==> config.mk <==
export PLATFORM = asap7
export DESIGN_NAME = pellet_ctrl
export DESIGN_NICKNAME = d
export VERILOG_FILES = /design/src/rtl/pellet_ctrl.sv
export SDC_FILE = /design/constraint.sdc
export NUM_CORES = 1
export LEC_CHECK = 0
export BUFFER_PORTS_ARGS = -buffer_cell BUFx2_ASAP7_75t_R
export CORE_AREA = 2.5 2.5 32.5 32.7
export CORNER = TC
export DETAILED_ROUTE_END_ITERATION = 12
export DIE_AREA = 0 0 35 35.2
export MAX_ROUTING_LAYER = M5
export PLACE_DENSITY = 0.51
export SLEW_MARGIN = 20
export SYNTH_ARGS = -nofsm -noshare
export SYNTH_HDL_FRONTEND = slang
export SYNTH_SLANG_ARGS = --single-unit
export TNS_END_PERCENT = 100
==> constraint.sdc <==
# times in ps, capacitances in fF
create_clock -name clk -period 1110 [get_ports clk]
set_input_delay 0 -clock clk [delete_from_list [all_inputs] [get_ports clk]]
set_output_delay 0 -clock clk [all_outputs]
set_load 10 [all_outputs]
==> src/rtl/pellet_ctrl.sv <==
`default_nettype none
// +----------------------------------------------------------------------------+
// | Module      : pellet_ctrl                                                  |
// | Description : Per-frame pellet scan against the player; owns pellet        |
// |               alive flags, drawer coordinates, score and level-clear.      |
// | Revision    : 1.0 - initial release                                        |
// +----------------------------------------------------------------------------+
module pellet_ctrl #(
    parameter int N_DOTS     = 15,
    parameter int HIT_R      = 8,
    parameter int DOT_POINTS = 10,
    parameter int SCORE_W    = 16
) (
    input  logic                           clk,
    input  logic                           rst_n,
    input  logic                           vblnk,
    input  logic [10:0]                    player_x,
    input  logic [10:0]                    player_y,
    input  logic                           game_start,
    output logic [N_DOTS-1:0][31:0]        position_x,
    output logic [N_DOTS-1:0][31:0]        position_y,
    output logic [N_DOTS-1:0]              dot_alive,
    output logic [SCORE_W-1:0]             score,
    output logic                           all_eaten,
    output logic                           scan_busy
);

    localparam int IDX_W = (N_DOTS > 1) ? $clog2(N_DOTS) : 1;
    localparam logic [IDX_W-1:0]   c_last_idx = IDX_W'(N_DOTS - 1);
    localparam logic [11:0]        c_dot_y    = 12'd30;
    localparam logic [11:0]        c_hit_r    = 12'(HIT_R);
    localparam logic [SCORE_W:0]   c_pts      = (SCORE_W + 1)'(DOT_POINTS);

    typedef enum logic [1:0] {
        WAIT_VB = 2'd0,
        SCAN    = 2'd1,
        OVER    = 2'd2
    } state_t;

    state_t               r_state, w_state_nxt;
    logic                 r_vblnk_q;
    logic [IDX_W-1:0]     r_idx, w_idx_nxt;
    logic [10:0]          r_px, r_py, w_px_nxt, w_py_nxt;
    logic [N_DOTS-1:0]    r_alive, w_alive_nxt;
    logic [SCORE_W-1:0]   r_score, w_score_nxt;
    logic                 r_all_eaten, w_all_eaten_nxt;
    logic                 r_busy, w_busy_nxt;

    logic                 w_vb_rise;
    logic [11:0]          w_dot_x, w_px12, w_py12, w_dx, w_dy;
    logic                 w_hit;
    logic [SCORE_W:0]     w_sum;
    logic [SCORE_W-1:0]   w_score_inc;

    function automatic logic [31:0] table_x(input int k);
        return 32'(32 + 64 * k);
    endfunction

    assign w_vb_rise = vblnk & ~r_vblnk_q;

    // Chebyshev distance from the latched player centre to the pellet under scan
    assign w_dot_x = 12'(32 + 64 * int'(r_idx));
    assign w_px12  = {1'b0, r_px};
    assign w_py12  = {1'b0, r_py};
    assign w_dx    = (w_px12 >= w_dot_x) ? (w_px12 - w_dot_x) : (w_dot_x - w_px12);
    assign w_dy    = (w_py12 >= c_dot_y) ? (w_py12 - c_dot_y) : (c_dot_y - w_py12);
    assign w_hit   = (w_dx <= c_hit_r) && (w_dy <= c_hit_r);

    assign w_sum       = {1'b0, r_score} + c_pts;
    assign w_score_inc = w_sum[SCORE_W] ? '1 : w_sum[SCORE_W-1:0];

    always_comb begin
        w_state_nxt     = r_state;
        w_idx_nxt       = r_idx;
        w_px_nxt        = r_px;
        w_py_nxt        = r_py;
        w_alive_nxt     = r_alive;
        w_score_nxt     = r_score;
        w_all_eaten_nxt = r_all_eaten;
        w_busy_nxt      = r_busy;

        if (game_start) begin
            w_state_nxt     = WAIT_VB;
            w_idx_nxt       = '0;
            w_alive_nxt     = '1;
            w_score_nxt     = '0;
            w_all_eaten_nxt = 1'b0;
            w_busy_nxt      = 1'b0;
        end else begin
            case (r_state)
                WAIT_VB: begin
                    if (w_vb_rise) begin
                        w_state_nxt = SCAN;
                        w_idx_nxt   = '0;
                        w_px_nxt    = player_x;
                        w_py_nxt    = player_y;
                        w_busy_nxt  = 1'b1;
                    end
                end
                SCAN: begin
                    if (r_alive[r_idx] && w_hit) begin
                        w_alive_nxt[r_idx] = 1'b0;
                        w_score_nxt        = w_score_inc;
                    end
                    if (r_idx == c_last_idx) begin
                        w_busy_nxt = 1'b0;
                        // The pellet cleared on this very edge counts toward level clear
                        if (w_alive_nxt == '0) begin
                            w_state_nxt     = OVER;
                            w_all_eaten_nxt = 1'b1;
                        end else begin
                            w_state_nxt = WAIT_VB;
                        end
                    end else begin
                        w_idx_nxt = r_idx + 1'b1;
                    end
                end
                OVER: begin
                end
                default: begin
                    w_state_nxt = WAIT_VB;
                end
            endcase
        end
    end

    always_ff @(posedge clk or negedge rst_n) begin
        if (!rst_n) begin
            r_state     <= WAIT_VB;
            r_vblnk_q   <= 1'b1;
            r_idx       <= '0;
            r_px        <= '0;
            r_py        <= '0;
            r_alive     <= '1;
            r_score     <= '0;
            r_all_eaten <= 1'b0;
            r_busy      <= 1'b0;
            for (int k = 0; k < N_DOTS; k++) begin
                position_x[k] <= table_x(k);
                position_y[k] <= 32'd30;
            end
        end else begin
            r_state     <= w_state_nxt;
            r_vblnk_q   <= vblnk;
            r_idx       <= w_idx_nxt;
            r_px        <= w_px_nxt;
            r_py        <= w_py_nxt;
            r_alive     <= w_alive_nxt;
            r_score     <= w_score_nxt;
            r_all_eaten <= w_all_eaten_nxt;
            r_busy      <= w_busy_nxt;
            // Coordinates follow the next alive state so they vanish on the clearing edge
            for (int k = 0; k < N_DOTS; k++) begin
                position_x[k] <= w_alive_nxt[k] ? table_x(k) : 32'd0;
                position_y[k] <= w_alive_nxt[k] ? 32'd30     : 32'd0;
            end
        end
    end

    assign dot_alive = r_alive;
    assign score     = r_score;
    assign all_eaten = r_all_eaten;
    assign scan_busy = r_busy;

endmodule
`default_nettype wire

=== Word level (Yosys, flattened, before mapping) ===
Index checks and enable logic that the tools add are counted.

* Flip-flop bits (word level): 272
* Bits in latches: 0
* RAM bits: 0
* Bits in read-only memories: 0
* Bits of input ports: 26
* Output and inout port bits: 993
* Memories: 0

* Add/subtract/negate cells: 7
* Multipliers: 0
* Divide/modulo/power cells: 0
* Order comparisons: 6
* Eq/ne operators: 7
* Shift operators: 0
* Multiplexer cells: 62
* Bitwise operators: 5
* Reductions and logical operators: 16

{| class="wikitable"
|+ Operators by type and width
! cell !! count
|-
| $mux W15 || 5
|-
| $mux W5 || 15
|-
| $mux W10 || 7
|-
| $mux W16 || 4
|-
| $mux W9 || 4
|-
| $le A12 B4 Y1 const B || 2
|-
| $mux W12 || 2
|-
| $sub A11 B11 Y12 || 2
|-
| $add A16 B4 Y17 const B || 1
|-
| $mux W8 || 2
|-
| $and A15 B15 Y15 || 1
|-
| $logic_not A15 Y1 || 1
|-
| $not A15 Y15 || 1
|-
| $reduce_and A3 Y1 || 5
|-
| $mux W4 || 3
|-
| $sub A11 B5 Y12 const B || 1
|-
| $sub A5 B11 Y12 const A || 1
|-
| $add A6 B10 Y11 const A || 1
|-
| $ge A11 B11 Y1 || 1
|-
| $ge A11 B5 Y1 const B || 1
|-
| $mux W1 || 9
|-
| $ne A3 B3 Y1 const B || 3
|-
| $mux W2 || 4
|-
| $pmux W4 S2 || 1
|-
| 20 further kinds || 26
|}

=== Longest topological paths before layout ===
Gate-level depths: netlist (run 1).

* Word-level depth: 14
* Mapped depth: 15

=== Least setup slack after synthesis (run 1) ===
No wires, ideal clock.

* Path kind: register to register
* From: register r_alive[11] (netlist: dot_alive[11])
* To: register r_all_eaten (netlist: all_eaten)
* Setup time: 22.8 ps
* Data arrival time: 473.2 ps
* Data required time: 1087.2 ps
* Slack: 614.0 ps
* Stages on the path, launching flop included: 14
* Path buffers: 2
* Period minus slack after synthesis: 496.0 ps
* Cell sequence: DFFASRHQNx1 INVx1 OA211x2 OA21x2 OR5x1 AND4x1 AND4x1 AND4x1 BUFx6f BUFx12f AO21x1 AND4x1 AND5x1 AO32x2

* Longest elaborated chain between the ends: 9
* Elaborated cells on any way between the ends: 10
* Classes of those cells: 5 x mux; 1 x bitwise; 4 x reduce/logical

{| class="wikitable"
|+ Ends and longest elaborated chain
! what !! RTL line !! RTL
|-
| start, declared || 44 || <nowiki>logic [N_DOTS-1:0] r_alive, w_alive_nxt;</nowiki>
|-
| start signal, assigned || 148 || <nowiki>r_alive <= w_alive_nxt;</nowiki>
|-
| $bmux W1 S4 || 101 || <nowiki>if (r_alive[r_idx] && w_hit) begin</nowiki>
|-
| $mux W1 (implied by the code) || 101 ||
|-
| $logic_and A1 B1 Y1 || 101 ||
|-
| $mux W15 (*) || 101 ||
|-
| $mux W15 (*) || 90 || <nowiki>case (r_state)</nowiki>
|-
| $mux W15 (*) || 82 || <nowiki>if (game_start) begin</nowiki>
|-
| $logic_not A15 Y1 (*) || 108 || <nowiki>if (w_alive_nxt == '0) begin</nowiki>
|-
| $reduce_bool A2 Y1 (no line) (*) || n/a ||
|-
| $reduce_and A3 Y1 (no line) (*) || n/a ||
|-
| end signal, assigned || 150 || <nowiki>r_all_eaten <= w_all_eaten_nxt;</nowiki>
|-
| end, declared || 46 || <nowiki>logic r_all_eaten, w_all_eaten_nxt;</nowiki>
|}

Mark *: on every way between the ends. The rest lies on a longest branch, timed or not. The select of a mux whose other input is x is not followed.
A chain may end at the register's enable or synchronous reset.

=== Worst setup path after layout (run 1) ===
* From: register r_idx[1]
* To: register r_score[9] (netlist: score[9])

* Longest elaborated chain between the ends: 8
* Elaborated cells on any way between the ends: 12
* Classes of those cells: 3 x add/sub; 2 x order compare; 3 x mux; 4 x reduce/logical

{| class="wikitable"
|+ Ends and longest elaborated chain
! what !! RTL line !! RTL
|-
| start, declared || 42 || <nowiki>logic [IDX_W-1:0] r_idx, w_idx_nxt;</nowiki>
|-
| start signal, assigned || 145 || <nowiki>r_idx <= w_idx_nxt;</nowiki>
|-
| $add A6 B10 Y11 || 62 || <nowiki>assign w_dot_x = 12'(32 + 64 * int'(r_idx));</nowiki>
|-
| $sub A11 B11 Y12 / $ge A11 B11 Y1 (equally long branches) || 65 || <nowiki>assign w_dx = (w_px12 >= w_dot_x) ? (w_px12 - w_dot_x) : (w_dot_x - w_px12);</nowiki>
|-
| $mux W12 || 65 ||
|-
| $le A12 B4 Y1 || 67 || <nowiki>assign w_hit = (w_dx <= c_hit_r) && (w_dy <= c_hit_r);</nowiki>
|-
| $logic_and A1 B1 Y1 || 67 ||
|-
| $logic_and A1 B1 Y1 (*) || 101 ||
|-
| $reduce_bool A2 Y1 (no line) (*) || n/a ||
|-
| $reduce_and A2 Y1 (no line) (*) || n/a ||
|-
| end signal, assigned || 149 || <nowiki>r_score <= w_score_nxt;</nowiki>
|-
| end, declared || 45 || <nowiki>logic [SCORE_W-1:0] r_score, w_score_nxt;</nowiki>
|}

Marks and branches as above.

==> results.ini, run 1 <==
[grt]
grt_overflow = 0
grt_pass1_wl_mm = 6.810
grt_usage_pct = 6.134
grt_pass1_vias = 8558
grt_max_degree = 49

[timing]
rsz0062_at_grt = false
slew-limit-headroom_pct = 38.17
finalSetupViolCount = 0
drv_slew = 0
period_needed_ps = 624.2
fin_ws_ps = 485.8
fmax_mhz = 1602
skew_ps = 3.573
worst-slew-pin-transition_ps = 197.9
hold_violations = 0
finalSetupTns_ps = 0
holdWs_ps = 3.349
post-route-period-util_pct = 56.24

[clock_tree]
cts-buffers-inserted = 9
postCtsSetupRepairBufs = 0
cts-root-buf = BUFx8
cts_buffer_depth = 2
path_clk_slew_ps = 16
numClockSinks = 62
clk_latency_ps = 56
cts_tree = done
htreeDepth = 3

[critical_path]
crit_type = reg -> reg
cp.required_ps = 1147
r2r_setup_slack_ps = 486
arrival_ps = 662
r2r_end = score[9]
timing.rr.start = r_idx[1]
path_max_fanout = 30
endpoint_kind = register
crit_start = r_idx[1]
startpoint_type = register
reg2reg_depth = 11

[yosys]
yosysWarnings = 1
synthArstFlopShare_pct = 100.0
synth_cell_types = 45
syn_area_per_cell_sq_um = 0.09130
syn_inst = 1416
syn_area_sq_um = 129.3
synth-seq-cells = 62
ys_seq_area_share_pct = 18.18
synthFlopType = DFFASRHQNx1

[placed_design]
placed_area_sq_um = 116.9
place_ws_ps = 486.1
detailed_place_hpwl_mm = 4.734
place.gp.congestion = 0.5695
dp_cells = 1787
portBuffers = 161

[cells_and_area]
n_fill_cell = 3642
instances_no_fill = 1876
final_core_utilization_pct = 13.89
drive_gt1_share_pct = 21.28
nets = 1619
final_cell_area_sq_um = 124.6
area_growth_pct = -3.642
antenna_cells = 0

[drt]
wl_per_cell_um = 2.785
first_pass_iters = 4
drt_first_iter_violations = 153
wl_mm = 5.225
drc = 0
num_vias = 8724
viasPerCell = 4.650
ant_nets = 0

[worst_hold_path]
hold_path.class = in -> reg
holdPathStages = 4
holdPathEnd = r_px[3]
min_from = player_x[3]

[pwr]
p_total_mw = 0.3808
ir_worst_vdd_mv = 0.6548
power.leakage_nw = 72.51
power_density_mw_per_mm2 = 3057

[floorplan]
num_rows = 111
fp.coreArea_sq_um = 896.6
start_util_pct = 14.42
die_x_um = 35
dieHeight_um = 35.20
dieArea_sq_mm = 0.001232
ioPinCount = 1019

[outcome]
outcome = completed

[flow_run]
drv_cap = 0

==> sequential cells by signal (all words and copies together), names as in the netlist <==
signal	flops
all_eaten	1
dot_alive	14
position_x	1
r_idx	4
r_px	11
r_py	11
r_state	2
r_vblnk_q	1
scan_busy	1
score	16
==> placed cells by master (no fill, tap or decap), types with 16 or more instances in the layout <==
cell type	count
BUFx2	234
AND2x2	24
AO21x1	59
INVx1	70
TIELOx1	857
NOR2x1	30
AND3x1	31
OR3x1	16
TIEHIx1	62
DFFASRHQNx1	62
OA21x2	24
AO32x1	25
==> synthesized netlist by cell type, drive strengths merged (12+ instances only) <==
master | n | area (sq um)
DFFASRHQN | 62 | 23.50
INV | 73 | 3.251
AND3 | 32 | 2.916
BUF | 987 | 72.46
OA211 | 12 | 1.400
OR3 | 16 | 1.400
NAND2 | 14 | 1.225
OA21 | 24 | 2.449
NOR2 | 30 | 2.624
AO32 | 27 | 3.178
AO21 | 59 | 5.161
AND2 | 25 | 2.245
==> kinds of logic (layout without fill, tap and decap cells) <==
logic type      after synthesis  count (layout)  share of synthesized area [%]
buf+inv                    1060             325                          58.57
compound gates              143             143                          12.11
simple gates                139             139                          9.845
flops                        62              62                          18.18
xor+xnor                      9               9                          1.128
other cells                   2             919                        0.06767
fa+ha+maj                     1               1                         0.1015
==> layout make-up <==
cell class	instances	area (sq um)	area share (%)
tie cells	919	40.20	32.27
clock buffers	10	1.750	1.404
well taps	278	8.106	6.507
clock inverters	6	0.5540	0.4448
repair buffers	236	17.23	13.83
inverters	73	3.251	2.610
multi-input cells	292	29.98	24.06
flip-flops and latches	62	23.50	18.87
==> worst max-delay path, stage by stage (launching register included) <==
cell and delay (ps):
DFFASRHQNx1 134, INVx3 45, AO221x1 43, AND3x4 35
OA211x2 28, AND4x1 27, AND4x1 42, AND4x1 86
AND2x2 82, OA21x2 37, OA21x2 20, AO21x1 16
==> worst max path at each step <==
stage	to	slack, ps	cells past startpoint
after floorplan	all_eaten	614	13
after global placement	score[9]	494	11
after detailed placement	score[7]	486	11
after CTS	score[9]	486	11
after global routing	score[9]	465	11
final	score[9]	486	11
==> metal layers <==
metal	global-route usage, %	wire length [um]
M2	7.384	1471
M3	8.544	2068
M4	4.814	1060
M5	2.812	624
M6	-	0
M7	-	0
==> repair_timing <==
item,4_1_cts,5_1_grt
endpoints found under the hold margin,40,0
hold buffers,73,0
resized for setup,0,0
==> where the power goes <==
part	internal, mW	switching, mW
clock	0.0333	0.0297
sequential	0.0557	0.00852
combinational	0.0320	0.221
total	0.121	0.260
(Power assumes the default switching activity.)
==> inputs of run 2 (changes only) <==
CORE_AREA = 2.5 2.5 32.6 32.8   (was 2.5 2.5 32.5 32.7)
DIE_AREA = 0 0 35.1 35.3   (was 0 0 35 35.2)
PLACE_DENSITY = 0.52   (was 0.51)
clock period = 500 ps   (was 1110 ps; I/O delays follow)
==> results.ini, run 2 (synthesis gave the netlist of run 1 again) <==
[clock_tree]
cts-root-buf = BUFx8
postCtsSetupRepairBufs = 0
cts_buffer_depth = 2
clk_latency_ps = 58
cts-buffers-inserted = 9
htreeDepth = 3
path_clk_slew_ps = 17
cts_tree = done
numClockSinks = 62

[drt]
viasPerCell = 4.629
first_pass_iters = 4
ant_nets = 0
routedLengthm2_mm = 1.440
m4_length_mm = 1.089
wl_per_cell_um = 2.738
drc = 0
route.m3.wl_mm = 2.050
wl_mm = 5.236
drt_first_iter_violations = 99
num_vias = 8851

[grt]
grt_max_degree = 45
grt_pass1_vias = 8788
grt_pass1_wl_mm = 6.800
grt_usage_pct = 6.092
grt_overflow = 0

[critical_path]
crit_start = r_idx[1]
cp.required_ps = 538
cpLargestDelayFamily = simple AND/OR/NAND/NOR gates
crit_chain = BUFx3 > NAND2x1 > OA211x2 > OA21x2 > OR5x1 > AND4x1 > AND4x1 > AND4x2 > AND3x1 > OA211x2 > AND5x1 > AO32x2
endpoint_kind = register
timing.rr.start = r_idx[1]
slowest_stage = DFFASRHQNx1
crit_type = reg -> reg
cp_slowest_stage_delay_ps = 73
arrival_ps = 523
critPathBufInv = 1
path_max_fanout = 19
startpoint_type = register

[floorplan]
die_x_um = 35.10
ioPinCount = 1019
fp.coreArea_sq_um = 899.8
num_rows = 111
dieHeight_um = 35.30
start_util_pct = 14.37
dieArea_sq_mm = 0.001239

[timing]
worst-slew-pin-transition_ps = 229.6
post-route-period-util_pct = 96.91
finalSetupTns_ps = 0
rsz0062_at_grt = false
fmax_mhz = 2064
fin_ws_ps = 15.44
slew-limit-headroom_pct = 28.26
holdWs_ps = 2.172
finalSetupViolCount = 0
hold_violations = 0
skew_ps = 4.943
drv_slew = 0
period_needed_ps = 484.6

[cells_and_area]
final_common_cell = TIELOx1
largest_register_ffs = 16
area_growth_pct = -1.060
instances_no_fill = 1912
drive_gt1_share_pct = 23.07
nets = 1656
antenna_cells = 0
final_cell_mix = 857 x TIELOx1, 235 x BUFx2, 70 x INVx1

[pwr]
clkPwrFrac_pct = 17.3
internal-power_mw = 0.2901
power_density_mw_per_mm2 = 6757
ir_worst_vdd_mv = 1.560
power_frac_comb_pct = 66.9
p_sw_share_pct = 66.43
power.leakage_nw = 79.14
pwr-share-seq_pct = 15.8
switching_power_mw = 0.5741

[placed_design]
portBuffers = 161
place_ws_ps = 6.240
detailed_place_hpwl_mm = 4.738
dp_cells = 1824
place.gp.congestion = 0.5735

[outcome]
outcome = completed

[worst_hold_path]
hold_path.class = in -> async

[flow_run]
drv_cap = 0

==> run 2: cell types whose count changed in the layout (fill, tap and decap cells not counted), sizes merged <==
cell and change:
BUF +40, INV -4
==> run 2: power groups by stage <==
| stage | logic (mW) | clock network (mW) | registers (mW) |
|---|---|---|---|
| floorplan | 0.639 | 0 | 0.137 |
| global placement | 0.545 | 0 | 0.139 |
| detailed placement | 0.545 | 0 | 0.139 |
| CTS | 0.563 | 0.154 | 0.136 |
| global route | 0.596 | 0.160 | 0.137 |
| finish | 0.578 | 0.150 | 0.136 |
==> run 2: area by class of cell <==
| class | count | area, sq um |
|---|---|---|
| Fill cell | 3735 | 771.9 |
| Tie cell | 919 | 40.20 |
| Multi-Input combinational cell | 292 | 29.99 |
| Sequential cell | 62 | 23.50 |
| Timing Repair Buffer | 273 | 20.47 |
| Tap cell | 278 | 8.106 |
| Inverter | 73 | 3.251 |
| Clock buffer | 13 | 2.231 |
| Clock inverter | 2 | 0.1604 |
==> run 2: final timing paths <==
path                       cells past startpoint               to  slack (ps)
max in group asynchronous                      3          r_py[2]         395
setup / recovery                              12       r_state[1]          15
hold / removal                                 2       r_state[0]           2
hold reg to reg                                1  position_x[456]          61
setup reg to reg                              12       r_state[1]          15
min in group clk                               4        r_vblnk_q           5
==> run 2: what timing repair did <==
| action | 4_1_cts | 5_1_grt |
|---|---|---|
| endpoints found under the setup margin | 1 | 0 |
| resized for setup | 1 | 0 |
| hold buffers | 73 | 0 |
| hold endpoints to repair | 48 | 0 |
==> run 2: metrics by stage <==
stage / instance area, sq um / util [%] / power (mW)
CTS: 127.9 / 14.22 / 0.8538
detailed placement: 120.2 / 13.36 / 0.6834
floorplan: 169.4 / - / 0.7758
finish: 127.9 / 14.22 / 0.8643
global placement: 120.2 / 13.36 / 0.6840
global route: 127.9 / 14.22 / 0.8930
==> run 2: routing by layer <==
| metal | track usage, % | part of all wire, % |
|---|---|---|
| M2 | 7.271 | 28 |
| M3 | 8.468 | 39 |
| M4 | 4.996 | 21 |
| M5 | 2.665 | 13 |
| M6 | - | 0 |
| M7 | - | 0 |
==> inputs of run 3 (changes only) <==
REMOVE_ABC_BUFFERS = 1   (was unset)
==> results.ini, run 3 (synthesis gave the netlist of run 1 again) <==
[critical_path]
crit_type = reg -> reg
reg2reg_depth = 12
slowest_stage = DFFASRHQNx1
crit_chain = BUFx3 > NAND2x1 > OA211x2 > OA21x2 > OR5x1 > AND4x1 > AND4x1 > AND4x2 > AND3x1 > OA211x2 > AND5x1 > AO32x2
arrival_ps = 518
r2r_setup_slack_ps = 23
startpoint_type = register
path_max_fanout = 13
cpLargestDelayFamily = simple AND/OR/NAND/NOR gates
endpoint_kind = register
r2r_end = r_state[1]
critPathBufInv = 1
timing.rr.start = r_idx[1]
cp_slowest_stage_delay_ps = 75
cp.required_ps = 541

[cells_and_area]
n_fill_cell = 3734
area_growth_pct = -1.173
final_cell_area_sq_um = 127.8
final_core_utilization_pct = 14.20
largest_register_ffs = 16
final_common_cell = TIELOx1
final_cell_mix = 857 x TIELOx1, 226 x BUFx2, 70 x INVx1
antenna_cells = 0
nets = 1650
drive_gt1_share_pct = 22.84

[drt]
ant_nets = 0
drc = 0
drt_first_iter_violations = 133
viasPerCell = 4.667
wl_per_cell_um = 2.821
num_vias = 8900
wl_mm = 5.379
first_pass_iters = 3

[grt]
grt_overflow = 0
grt_pass1_vias = 8660
grt_max_degree = 36
grt_usage_pct = 6.214
grt_pass1_wl_mm = 6.934

[timing]
finalSetupViolCount = 0
period_needed_ps = 476.7
holdWs_ps = 0.4366
hold_violations = 0
post-route-period-util_pct = 95.34
slew-limit-headroom_pct = 62.08
fmax_mhz = 2098
skew_ps = 6.074
rsz0062_at_grt = false
drv_slew = 0
worst-slew-pin-transition_ps = 121.3

[worst_hold_path]
holdPathStages = 4
holdPathEnd = r_py[3]
hold_path.class = in -> reg
min_from = player_y[3]

[flow_run]
drv_cap = 0

[floorplan]
dieArea_sq_mm = 0.001239
fp.coreArea_sq_um = 899.8
start_util_pct = 14.37
num_rows = 111
dieHeight_um = 35.30
die_x_um = 35.10
ioPinCount = 1019

[clock_tree]
path_clk_slew_ps = 17
htreeDepth = 3
postCtsSetupRepairBufs = 0
numClockSinks = 62
cts_buffer_depth = 2
cts_tree = done
cts-root-buf = BUFx8
clk_latency_ps = 58
cts-buffers-inserted = 9

[placed_design]
portBuffers = 161
placed_area_sq_um = 120.5
place.gp.congestion = 0.5919
detailed_place_hpwl_mm = 4.827

[pwr]
power.leakage_nw = 78.86
power_density_mw_per_mm2 = 6677
p_total_mw = 0.8531
ir_worst_vdd_mv = 1.383

[outcome]
outcome = completed

==> run 3: layout make-up <==
class	count	area (sq um)	area share, %
clock inverter	7	0.9040	0.7075
inverter	73	3.251	2.545
timing repair buffer	267	20.24	15.84
tap	278	8.106	6.345
sequential	62	23.50	18.40
multi-input combinational	292	29.99	23.47
tie	919	40.20	31.46
clock buffer	9	1.575	1.232
==> run 3: how the worst max path moves through the flow <==
stage	start	to	cells past startpoint	slack, ps
after global placement	r_idx[3]	r_state[1]	11	12
final	r_idx[1]	r_state[1]	12	23
after detailed placement	r_idx[1]	r_state[1]	12	8
after global routing	r_idx[1]	r_state[1]	12	8
after CTS	r_idx[1]	r_state[1]	12	6
after floorplan	dot_alive[11]	all_eaten	11	-373
==> run 3: metrics by stage <==
stage,setup TNS (ps),setup WS (ps),std cells
2_1_floorplan,-11147,-372.9,1346
3_3_place_gp,0,11.75,1826
3_5_place_dp,0,7.859,1826
4_1_cts,0,6.368,1905
5_1_grt,0,7.998,1907
6_report,0,23.29,1907
==> run 3: timing repair <==
item,in CTS,in global routing
hold endpoints to repair,52,2
gates resized for setup,0,1
hold buffers,63,2
endpoints found under the setup margin,0,14
==> run 3: per-layer routing <==
layer	routed length, um	vias up	global-route usage (%)
M1	-	3004	-
M4	1106	552	4.984
M2	1561	4143	7.904
M6	0	0	-
M5	746	0	3.082
M3	1965	1201	8.038
M7	0	-	-
==> run 3: tightest hold or removal path: stages <==
cell,delay (ps)
BUFx2,16
BUFx2,18
BUFx2,17
AO21x1,19
==> run 3: power by group <==
group	switching [mW]	internal, mW
sequential	0.0111	0.124
combinational	0.501	0.0769
clock	0.0713	0.0694
